## src/rtl/proj_pkg.sv

```systemverilog
// rtl/proj_pkg.sv - shared widths, hasher constants, states and stage type
// Package only; no ports.
package proj_pkg;

   localparam int INDICE_LEN              = 4;
   localparam int HASHER_SORTER_SIGNATURE = 32;

   localparam logic [31:0] HASHER_MULT    = 32'h9E3779B1;
   localparam logic [31:0] HASHER_ADD     = 32'h7F4A7C15;
   localparam int          HASHER_LATENCY = 3;

   // Idle cycles carry this value; real signatures are remapped away from it.
   localparam logic [HASHER_SORTER_SIGNATURE-1:0] SIGNATURE_SENTINEL = '1;

   typedef enum logic [1:0] {
      IDLE,
      RUN,
      DRAIN,
      GAP
   } hasher_state_t;

   typedef struct packed {
      logic                               valid;
      logic [INDICE_LEN-1:0]              index;
      logic [HASHER_SORTER_SIGNATURE-1:0] value;
      logic                               last;
   } hash_stage_t;

endpackage

```

## src/rtl/proj_hash_pipe.sv

```systemverilog
// rtl/proj_hash_pipe.sv - 3-stage multiply/add/xor-shift hash with index/last sideband
// Ports:
//   clk, rst_n             clock, synchronous active-low reset
//   in_valid               element accepted this cycle
//   in_data, in_index      element value and its index within the set
//   in_last                element closes its set
//   add_value              additive constant used in stage 2
//   out_signature          stage-3 signature, sentinel when no valid result
//   out_index              stage-3 index, 0 when no valid result
//   out_end                stage-3 result is valid and closes its set
module proj_hash_pipe
   import proj_pkg::*;
#(
   parameter int                       DATA_LEN      = 32,
   parameter int                       INDICE_LEN    = proj_pkg::INDICE_LEN,
   parameter int                       SIGNATURE_LEN = proj_pkg::HASHER_SORTER_SIGNATURE,
   parameter logic [SIGNATURE_LEN-1:0] HASH_MULT     = HASHER_MULT
) (
   input  logic                     clk,
   input  logic                     rst_n,
   input  logic                     in_valid,
   input  logic [DATA_LEN-1:0]      in_data,
   input  logic [INDICE_LEN-1:0]    in_index,
   input  logic                     in_last,
   input  logic [SIGNATURE_LEN-1:0] add_value,
   output logic [SIGNATURE_LEN-1:0] out_signature,
   output logic [INDICE_LEN-1:0]    out_index,
   output logic                     out_end
);

   hash_stage_t s1, s2, s3;

   logic [SIGNATURE_LEN-1:0] data_ext;
   logic [SIGNATURE_LEN-1:0] p_next;
   logic [SIGNATURE_LEN-1:0] q_next;
   logic [SIGNATURE_LEN-1:0] mix;
   logic [SIGNATURE_LEN-1:0] s_next;

   always_comb begin
      data_ext                 = '0;
      data_ext[DATA_LEN-1:0]   = in_data;
      p_next                   = data_ext * HASH_MULT;
      q_next                   = s1.value + add_value;
      mix                      = s2.value ^ (s2.value >> 16);
      // Keep the sentinel unique: a genuine all-ones hash is nudged down by one.
      s_next                   = (mix == SIGNATURE_SENTINEL) ? (SIGNATURE_SENTINEL - 1'b1) : mix;
   end

   always_ff @(posedge clk) begin
      if (!rst_n) begin
         s1 <= '0;
         s2 <= '0;
         s3 <= '{valid: 1'b0, index: '0, value: SIGNATURE_SENTINEL, last: 1'b0};
      end else begin
         s1 <= '{valid: in_valid, index: in_index, value: p_next, last: in_valid & in_last};
         s2 <= '{valid: s1.valid, index: s1.index, value: q_next, last: s1.last};
         if (s2.valid) begin
            s3 <= '{valid: 1'b1, index: s2.index, value: s_next, last: s2.last};
         end else begin
            s3 <= '{valid: 1'b0, index: '0, value: SIGNATURE_SENTINEL, last: 1'b0};
         end
      end
   end

   assign out_signature = s3.value;
   assign out_index     = s3.index;
   assign out_end       = s3.valid & s3.last;

endmodule

```

## src/rtl/proj_hasher.sv

```systemverilog
// rtl/proj_hasher.sv - element stream to sorter feeder: indexing, hashing, set framing
// Optional macro PROJ_HASHER_SEED_EN adds in_seed, captured at each set's first
// acceptance and used as the stage-2 additive constant for that set.
// Ports:
//   clk, rst_n                     clock, synchronous active-low reset
//   in_seed                        (PROJ_HASHER_SEED_EN only) per-set additive seed
//   in_data, in_valid, in_last     element stream, accepted on in_valid && in_ready
//   in_ready                       high only in RUN
//   out_signature, out_index       to sorter, sentinel/0 on idle cycles
//   out_end                        one-cycle pulse with the set's last signature
//   out_overflow                   sticky: set grew past 2^INDICE_LEN elements
module proj_hasher
   import proj_pkg::*;
#(
   parameter int                       DATA_LEN      = 32,
   parameter int                       INDICE_LEN    = proj_pkg::INDICE_LEN,
   parameter int                       SIGNATURE_LEN = proj_pkg::HASHER_SORTER_SIGNATURE,
   parameter logic [SIGNATURE_LEN-1:0] HASH_MULT     = HASHER_MULT,
   parameter logic [SIGNATURE_LEN-1:0] HASH_ADD      = HASHER_ADD
) (
   input  logic                     clk,
   input  logic                     rst_n,
`ifdef PROJ_HASHER_SEED_EN
   input  logic [SIGNATURE_LEN-1:0] in_seed,
`endif
   input  logic [DATA_LEN-1:0]      in_data,
   input  logic                     in_valid,
   input  logic                     in_last,
   output logic                     in_ready,
   output logic [SIGNATURE_LEN-1:0] out_signature,
   output logic [INDICE_LEN-1:0]    out_index,
   output logic                     out_end,
   output logic                     out_overflow
);

   hasher_state_t           state, state_next;
   logic                    accept;
   logic [INDICE_LEN-1:0]   cnt;
   logic                    wrapped;
   logic [SIGNATURE_LEN-1:0] add_value;

   assign accept = in_valid && in_ready;

   always_comb begin
      state_next = state;
      in_ready   = 1'b0;
      case (state)
         IDLE:  state_next = RUN;
         RUN: begin
            in_ready = 1'b1;
            if (in_valid && in_last) state_next = DRAIN;
         end
         // Leave once the set's last result is on the outputs.
         DRAIN: if (out_end) state_next = GAP;
         GAP:   state_next = RUN;
         default: state_next = IDLE;
      endcase
   end

   always_ff @(posedge clk) begin
      if (!rst_n) begin
         state        <= IDLE;
         cnt          <= '0;
         wrapped      <= 1'b0;
         out_overflow <= 1'b0;
      end else begin
         state <= state_next;
         if (state == GAP) begin
            cnt          <= '0;
            wrapped      <= 1'b0;
            out_overflow <= 1'b0;
         end else if (accept) begin
            cnt <= cnt + 1'b1;
            // wrapped marks that index space is used up; the next element overflows.
            if (cnt == '1) wrapped <= 1'b1;
            if (wrapped) out_overflow <= 1'b1;
         end
      end
   end

`ifdef PROJ_HASHER_SEED_EN
   logic                     in_set;
   logic [SIGNATURE_LEN-1:0] seed_q;

   // The first element reaches stage 2 one cycle after capture, so seed_q is
   // already valid for it.
   always_ff @(posedge clk) begin
      if (!rst_n) begin
         in_set <= 1'b0;
         seed_q <= HASH_ADD;
      end else if (state == GAP) begin
         in_set <= 1'b0;
      end else if (accept) begin
         in_set <= 1'b1;
         if (!in_set) seed_q <= in_seed;
      end
   end

   assign add_value = seed_q;
`else
   assign add_value = HASH_ADD;
`endif

   proj_hash_pipe #(
      .DATA_LEN      (DATA_LEN),
      .INDICE_LEN    (INDICE_LEN),
      .SIGNATURE_LEN (SIGNATURE_LEN),
      .HASH_MULT     (HASH_MULT)
   ) u_pipe (
      .clk           (clk),
      .rst_n         (rst_n),
      .in_valid      (accept),
      .in_data       (in_data),
      .in_index      (cnt),
      .in_last       (in_last),
      .add_value     (add_value),
      .out_signature (out_signature),
      .out_index     (out_index),
      .out_end       (out_end)
   );

endmodule

```

## config.mk

```make
export PLATFORM = asap7
export DESIGN_NAME = proj_hasher
export DESIGN_NICKNAME = d
export VERILOG_FILES = /design/src/rtl/proj_pkg.sv /design/src/rtl/proj_hash_pipe.sv /design/src/rtl/proj_hasher.sv
export SDC_FILE = /design/constraint.sdc
export NUM_CORES = 1
export LEC_CHECK = 0
export ABC_AREA = 1
export BUFFER_PORTS_ARGS = -buffer_cell BUFx2_ASAP7_75t_R
export CAP_MARGIN = 20
export CORE_UTILIZATION = 40
export CORNER = TC
export CTS_BUF_LIST = BUFx16f_ASAP7_75t_R
export DETAILED_ROUTE_END_ITERATION = 8
export HOLD_SLACK_MARGIN = 10.0
export PLACE_DENSITY_LB_ADDON = 0.12
export SYNTH_ARGS = -nofsm -noshare
export SYNTH_HDL_FRONTEND = slang
export SYNTH_HIERARCHICAL = 1
export SYNTH_MINIMUM_KEEP_SIZE = 0
export SYNTH_SLANG_ARGS = --single-unit
```

## constraint.sdc

```tcl
# times in ps, capacitances in fF
create_clock -name clk -period 1030 [get_ports clk]
set_clock_uncertainty 15 [all_clocks]
set_input_delay 206 -clock clk [delete_from_list [all_inputs] [get_ports clk]]
set_output_delay 206 -clock clk [all_outputs]
set_load 10 [all_outputs]
```

==> flow_metrics.tcl, run 1 <==
set metrics [dict create \
    cts_root_buf "BUFx16f" \
    final_nets 2186 \
    die-area_sq_um 617 \
    crit_family "adder cells" \
    critical_path_required_ps 1050 \
    avgSynthCellArea_sq_um 0.117 \
    hp-class "reg -> reg" \
    path_clk_slew_ps 11 \
    cp_max_fo 9 \
    vias 12700 \
    worstSetupStartpoint "in_data[17]" \
    cts_sinks 122 \
    detail-route-antenna-nets 0 \
    syn_to_final_growth_pct 11.5 \
    status "finished, final reports clean" \
    final_hold_viol_count 0 \
    start_kind "input port" \
    fillers 2793 \
    place.gp.congestion 0.594 \
    diodes 0 \
    tns_ps 0 \
    setup_viol 0 \
    fin_crit_sh_pct 97.2 \
    r2r_cells 26 \
    postSynth.asyncResetShare_pct 0 \
    cap_violations 0 \
    insertion_delay_ps 62 \
    slew_violations 0 \
    synthTopCellsByArea "FAx1 19%, DFFHQNx1 17%, XOR2x2 16%, INVx1 8.8%, AND2x2 7.7%" \
    cts_tree "done" \
    ys_types 42 \
    critical_path.max_stage_delay_ps 75 \
    h-tree-depth 4 \
    min_from "u_pipe/s1[37]" \
    drc_errors 0 \
    final_common_cell "INVx1" \
    timing.rr.start "u_pipe/s1[1]" \
    cts_buffer_depth 2 \
    crit_top_cell "FAx1" \
    period_needed_ps 1001 \
    die_x_um 24.8 \
    max_freq_mhz 999 \
    vias_per_cell 5.95 \
    die_y_um 24.8 \
    grt_pass1_vias 12500 \
    drive_gt1_share_pct 36.8 \
    relSlewSlack_pct 46.7 \
    routedWlPerCell_um 1.84 \
    synth_seq_cells 122 \
    arrival_ps 1022 \
    grt_max_degree 38 \
    critPathKind "in -> reg" \
    synth_flop_cell "DFFHQNx1" \
    yosysTopAreaCell "FAx1" \
    grtUsageTotal_pct 8.15 \
    core_area_sq_um 517 \
    cts_buffers 17 \
    boundaryPins 75 \
    gr-total-overflow 0 \
    worstPathBufferInverterCount 9 \
    drtIter0Drc 274 \
    synth_area_sq_um 209 \
    hpwl_um 3520 \
    cp_num_cells 24 \
    min_path_cells 1 \
    wl_um 3930 \
    grt_pass1_wl_um 6350 \
    cp_slowest_cell "FAx1" \
    crit_chain "BUFx12f -> BUFx6f -> FAx1 -> FAx1 -> INVx1 -> FAx1 -> FAx1 -> INVx1 -> FAx1 -> INVx1 -> FAx1 -> INVx1 -> FAx1 -> INVx1 -> FAx1 -> BUFx3 -> XOR2x2 -> AND2x2 -> AO221x1 -> NOR2x1 -> INVx1 -> AOI21x1 -> OAI21x1 -> AOI21x1" \
    yosysWarnings 33 \
    cts-hold-fix-buffers 0 \
    num_rows 84 \
    first_pass_iters 4 \
    io_buffers 74 \
    end_kind "flop" \
    initial_core_util_pct 40.4 \
    layout_common_cells "419 x INVx1, 203 x XOR2x2, 196 x FAx1" \
    ys_seq_area_share_pct 17.1 \
    worst_pin_slew_ps 171 \
    netlist_instances 1777 \
    synth_top_cell_area_share_pct 19.2 \
]
==> metal layers <==
metal | wire length [um] | track usage, % | vias up | part of all wire [%]
M3 | 2130 | 18.2 | 422 | 54
M1 | - | - | 5058 | -
M7 | 0 | 0 | - | 0
M2 | 1500 | 17.8 | 7153 | 38
M6 | 0 | 0 | 0 | 0
M5 | 104 | 1.92 | 0 | 2.6
M4 | 192 | 1.30 | 66 | 4.9
==> state kept, by name (all words and copies together) (netlist names) <==
name and cells:
u_pipe/out_signature 32, u_pipe/s1 38, out_overflow 1, cnt 4, state 2, u_pipe/s3 2, u_pipe/out_index 4, wrapped 1
u_pipe/s2 38
==> synthesized netlist by cell type (4+ instances only) <==
cell and instances:
AND3x1 36, INVx2 5, OR4x1 8, OR3x1 6
AO21x2 6, AND2x2 183, DFFHQNx1 122, OAI21x1 21
OA22x2 4, AO221x1 6, XNOR2x2 45, AO32x1 4
FAx1 196, XOR2x2 203, OR2x2 5, OA21x2 44
BUFx6f 4, OAI22x1 5, BUFx2 78, INVx1 420
NOR2x1 133, NAND3x1 7, NAND2x1 80, AO21x1 63
AOI21x1 58, NOR2x2 5
==> final cells by class <==
type / instances / area, sq um / share of cell area [%]
Sequential cell: 122 / 35.6 / 15.3
Tie cell: 64 / 2.80 / 1.20
Clock inverter: 14 / 0.991 / 0.427
Tap cell: 168 / 4.90 / 2.11
Timing Repair Buffer: 180 / 15.8 / 6.81
Clock buffer: 18 / 5.77 / 2.48
Inverter: 427 / 19.0 / 8.17
Multi-Input combinational cell: 1142 / 148 / 63.5
==> timing repair <==
| item | 4_1_cts | 5_1_grt |
|---|---|---|
| setup endpoints to repair | 0 | 6 |
| gates resized for setup | 0 | 24 |
| setup buffers | 0 | 11 |
==> final timing paths <==
path	slack, ps	end
setup / recovery	29	u_pipe/s1[32]
hold / removal	32	u_pipe/s2[37]
setup reg to reg	283	u_pipe/s2[31]
hold reg to reg	32	u_pipe/s2[37]
==> stage by stage <==
step	hold WS (ps)	area (sq um)	setup WS (ps)	cells	util, %
3_5_place_dp	34.2	224	-54.3	2093	43.4
5_1_grt	31.9	232	-2.89	2135	45.0
4_1_cts	32.2	231	0.608	2125	44.7
6_report	31.9	232	28.7	2135	45.0
3_3_place_gp	34.0	224	-44.5	2093	43.4
2_1_floorplan	33.9	211	8.22	1839	-
==> cell families after synthesis <==
logic type      count (synthesis)  synth area share, %
compound gates                218                 11.3
xor+xnor                      252                 19.4
fa+ha+maj                     196                 19.2
buf+inv                       511                 12.1
flops                         122                 17.1
other cells                     2               0.0419
simple gates                  476                 20.9
Power of run 1 is left out: the tool's default activity adds up to more than one toggle a clock period on the data nets, which glitch-free logic cannot reach.
==> inputs of run 2 (changes only) <==
--- a/config.mk
+++ b/config.mk
@@ -13,7 +13,6 @@
 export CTS_BUF_LIST = BUFx16f_ASAP7_75t_R
 export DETAILED_ROUTE_END_ITERATION = 8
 export HOLD_SLACK_MARGIN = 10.0
-export PLACE_DENSITY_LB_ADDON = 0.12
 export SYNTH_ARGS = -nofsm -noshare
 export SYNTH_HDL_FRONTEND = slang
 export SYNTH_HIERARCHICAL = 1
==> flow_metrics.tcl, run 2 (same netlist as run 1, synthesis figures left out) <==
set metrics [dict create \
    cts_resized 0 \
    final_common_cell "INVx1" \
    core_area_sq_um 517 \
    path_clk_slew_ps 12 \
    dp_cells 2065 \
    drtIter0Drc 233 \
    cap_violations 0 \
    cts_sinks 122 \
    seq_area_sq_um 35.6 \
    cts_buffer_depth 2 \
    critical_path.max_stage_delay_ps 112 \
    final_hold_viol_count 0 \
    grt_max_degree 49 \
    period_needed_ps 1007 \
    relSlewSlack_pct 24.4 \
    initial_core_util_pct 40.4 \
    fin_crit_sh_pct 97.7 \
    cp_slowest_cell "FAx1" \
    final_cell_count_no_fill 2098 \
    routedWlPerCell_um 1.78 \
    cts_setup_buffers 0 \
    crit_chain "BUFx2 -> BUFx3 -> FAx1 -> FAx1 -> FAx1 -> FAx1 -> INVx1 -> FAx1 -> INVx1 -> FAx1 -> INVx1 -> FAx1 -> BUFx3 -> XNOR2x2 -> AND2x2 -> AO221x1 -> NOR2x1 -> INVx1 -> AOI21x1 -> OAI21x1 -> AOI21x1" \
    drive_gt1_share_pct 35.5 \
    status "finished, final reports clean" \
    hp-class "reg -> reg" \
    rsz0062_at_grt "no" \
    worstPathBufferInverterCount 7 \
    worst_pin_slew_ps 242 \
    max_freq_mhz 993 \
    slew_violations 0 \
    cts_root_buf "BUFx16f" \
    die_y_um 24.8 \
    insertion_delay_ps 61 \
    crit_family "adder cells" \
    cts-hold-fix-buffers 0 \
    place.gp.congestion 0.594 \
    io_buffers 74 \
    grtUsageTotal_pct 7.72 \
    boundaryPins 75 \
    wl_um 3730 \
    diodes 0 \
    cp_max_fo 3 \
    fillers 2584 \
    grt_pass1_vias 12400 \
    syn_to_final_growth_pct 10.6 \
    multiInputGateArea_sq_um 148 \
    gr-total-overflow 0 \
    hpwl_um 3330 \
    detail-route-antenna-nets 0 \
    cts_buffers 17 \
    critical_path_required_ps 1049 \
    vias_per_cell 5.92 \
    crit_top_cell "FAx1" \
    h-tree-depth 4 \
    die_x_um 24.8 \
    grt_pass1_wl_um 6070 \
    final_nets 2149 \
    first_pass_iters 4 \
    vias 12400 \
    drc_errors 0 \
    die-area_sq_um 617 \
    num_rows 84 \
    r2r_slack_ps 279 \
    setup_viol 0 \
    cts_tree "done" \
    arrival_ps 1026 \
    start_kind "input port" \
    end_kind "flop" \
    layout_common_cells "419 x INVx1, 203 x XOR2x2, 196 x FAx1" \
    critPathKind "in -> reg" \
]
run 2: path summary, 6_finish.rpt:
| kind | startpoint | end | depth (start not counted) |
|---|---|---|---|
| worst max-delay path | in_data[2] | u_pipe/s1[32] | 21 |
| worst min-delay path | u_pipe/s1[37] | u_pipe/s2[37] | 1 |
| worst max register to register | u_pipe/s1[1] | u_pipe/s2[31] | 26 |
| worst min register to register | u_pipe/s1[37] | u_pipe/s2[37] | 1 |
run 2: area by class of cell:
type                       instances  share of cell area, %
sequential                       122                   15.4
clock inverter                    12                   1.14
multi-input combinational       1142                   64.0
tie                               64                   1.21
clock buffer                      20                   2.78
tap                              168                   2.12
inverter                         427                   8.18
timing repair buffer             143                   5.11
run 2: layer usage:
| layer | wire (um) | part of all wire, % | global-route usage (%) |
|---|---|---|---|
| M3 | 2060 | 55 | 17.5 |
| M5 | 84 | 2.3 | 1.66 |
| M4 | 241 | 6.5 | 1.52 |
| M6 | 0 | 0 | 0 |
| M7 | 0 | 0 | 0 |
| M2 | 1350 | 36 | 16.3 |
run 2: stage by stage:
stage | cell area [sq um] | worst slack, ps | setup TNS, ps | hold WS, ps | util, %
floorplan | 211 | 8.22 | 0 | 33.9 | -
global placement | 221 | -29.5 | -146 | 34.5 | 42.8
detailed placement | 221 | -35.9 | -194 | 34.2 | 42.8
CTS | 230 | 15.7 | 0 | 31.5 | 44.6
global route | 231 | 0.313 | 0 | 30.5 | 44.6
finish | 231 | 23.4 | 0 | 30.3 | 44.6
Power of run 2 is left out for the same reason.
==> inputs of run 3 (changes only) <==
--- a/config.mk
+++ b/config.mk
@@ -13,8 +13,7 @@
 export CTS_BUF_LIST = BUFx16f_ASAP7_75t_R
 export DETAILED_ROUTE_END_ITERATION = 8
 export HOLD_SLACK_MARGIN = 10.0
+export PLACE_DENSITY_LB_ADDON = 0.25
 export SYNTH_ARGS = -nofsm -noshare
 export SYNTH_HDL_FRONTEND = slang
-export SYNTH_HIERARCHICAL = 1
-export SYNTH_MINIMUM_KEEP_SIZE = 0
 export SYNTH_SLANG_ARGS = --single-unit
==> flow_metrics.tcl, run 3 <==
set metrics [dict create \
    tns_ps 0 \
    h-tree-depth 4 \
    synth_seq_cells 122 \
    wl_um 3430 \
    vias 11100 \
    die_x_um 23.8 \
    detail-route-antenna-nets 0 \
    synthAdderAreaFrac_pct 20.6 \
    fin_crit_sh_pct 95.9 \
    synthSimpleGateAreaFrac_pct 19.6 \
    place.gp.congestion 0.595 \
    netlist_instances 1577 \
    drc_errors 0 \
    die_y_um 23.8 \
    start_kind "input port" \
    gr-total-overflow 0 \
    period_needed_ps 988 \
    worst_pin_slew_ps 221 \
    insertion_delay_ps 62 \
    grt_pass1_wl_um 5540 \
    synth_xor_area_share_pct 19.4 \
    postSynth.asyncResetShare_pct 0 \
    arrival_ps 1011 \
    hp-class "reg -> reg" \
    avgSynthCellArea_sq_um 0.120 \
    syn_to_final_growth_pct 10.2 \
    final_nets 1897 \
    seq_area_sq_um 35.6 \
    max_freq_mhz 1010 \
    synthTopCellsByArea "FAx1 20%, DFFHQNx1 19%, XOR2x2 16%, INVx1 8.8%, AND2x2 7.3%" \
    cts_root_buf "BUFx16f" \
    boundaryPins 75 \
    synth_top_cell_area_share_pct 20.4 \
    ys_types 35 \
    final_common_cell "INVx1" \
    yosysTopAreaCell "FAx1" \
    path_clk_slew_ps 11 \
    drive_gt1_share_pct 37.8 \
    synth_comb_area_leader "adder cells" \
    fillers 2354 \
    first_pass_iters 5 \
    grt_max_degree 51 \
    critPathKind "in -> reg" \
    synth_area_sq_um 190 \
    routedWlPerCell_um 1.86 \
    cap_violations 0 \
    synth_flop_cell "DFFHQNx1" \
    final_hold_viol_count 0 \
    multiInputGateArea_sq_um 131 \
    yosysWarnings 1 \
    cp_max_fo 11 \
    die-area_sq_um 565 \
    cts_sinks 122 \
    synth_compound_area_share_pct 9.50 \
    layout_common_cells "380 x INVx1, 190 x XOR2x2, 190 x FAx1" \
    num_rows 80 \
    core_area_sq_um 469 \
    slew_violations 0 \
    cts_buffer_depth 2 \
    cts_buffers 17 \
    hpwl_um 3070 \
    diodes 0 \
    relSlewSlack_pct 31.0 \
    grtUsageTotal_pct 7.71 \
    critical_path_required_ps 1053 \
    rsz0062_at_grt "no" \
    end_kind "flop" \
    setup_viol 0 \
    synth.most_common_cell "INVx1" \
    ys_seq_area_share_pct 18.7 \
    vias_per_cell 6.02 \
    initial_core_util_pct 40.5 \
    grt_pass1_vias 11000 \
    syn_nets 1803 \
    drtIter0Drc 236 \
    cts_tree "done" \
    io_buffers 74 \
    status "finished, final reports clean" \
    post-route-util_pct 44.6 \
    synth_commonest_cells "381 x INVx1, 190 x FAx1, 190 x XOR2x2" \
]
[run 3: cell types whose count changed in the layout (fill, tap and decap cells not counted), sizes merged, moves of 6 or more]
cell / change
TIEHI: -35
TIELO: -29
AOI21: -11
XOR2: -16
AO21: -31
BUF: +15
FA: -6
INV: -40
CKINVDC: -6
AND2: -26
XNOR2: -6
NOR2: -44
[run 3: worst paths after layout]
check / startpoint / endpoint / slack, ps / cells past startpoint
worst max-delay path: in_data[14] / u_pipe.s1[32] / 42 / 23
worst min-delay path: u_pipe.s1[36] / u_pipe.s2[36] / 30 / 1
worst max register to register: u_pipe.s1[1] / u_pipe.s2[32] / 501 / 16
worst min register to register: u_pipe.s1[36] / u_pipe.s2[36] / 30 / 1
[run 3: logic make-up (layout without fill, tap and decap cells)]
group | Yosys count | after routing
buf+inv | 464 | 571
simple gates | 403 | 403
xor+xnor | 230 | 230
fa+ha+maj | 193 | 193
compound gates | 165 | 165
flops | 122 | 122
[run 3: through the flow]
step	setup slack (ps)	hold WS [ps]	instance area [sq um]	instances
global placement	-25.0	34.4	201	1808
finish	42.4	30.2	209	1844
global route	0.683	31.5	209	1844
CTS	32.5	30.1	208	1840
floorplan	56.4	33.9	190	1577
detailed placement	-31.2	34.2	201	1808
[run 3: metal layers]
metal / vias to the layer above / global-route usage (%) / wire length [um]
M7: - / 0 / 0
M3: 491 / 16.9 / 1820
M2: 6198 / 17.3 / 1270
M5: 0 / 1.50 / 80
M6: 0 / 0 / 0
M1: 4350 / - / -
M4: 61 / 1.67 / 266
[run 3: repair_timing]
item                                    CTS  global route
hold buffers                              0             0
gates resized for setup                   0             7
endpoints found under the setup margin    0             2
setup buffers                             0             4
[run 3: critical path: stages]
cell     delay, ps
BUFx2           20
BUFx6f          20
BUFx6f          22
FAx1            67
FAx1            83
INVx1           19
FAx1            67
FAx1            67
INVx1           22
XOR2x2          32
FAx1            39
INVx1           19
FAx1            42
INVx1           19
FAx1            70
XOR2x2          42
BUFx3           22
AND2x2          24
AO21x1          24
AO221x1         38
AOI21x1         17
NAND2x1         12
AOI21x1         12
[run 3: layout make-up]
cell class / instances / share of cell area, %
clock buffers: 21 / 3.22
clock inverters: 11 / 0.349
inverters: 382 / 8.01
multi-input cells: 991 / 62.8
flip-flops and latches: 122 / 17.0
well taps: 160 / 2.23
repair buffers: 157 / 6.32
Power of run 3 is left out for the same reason.
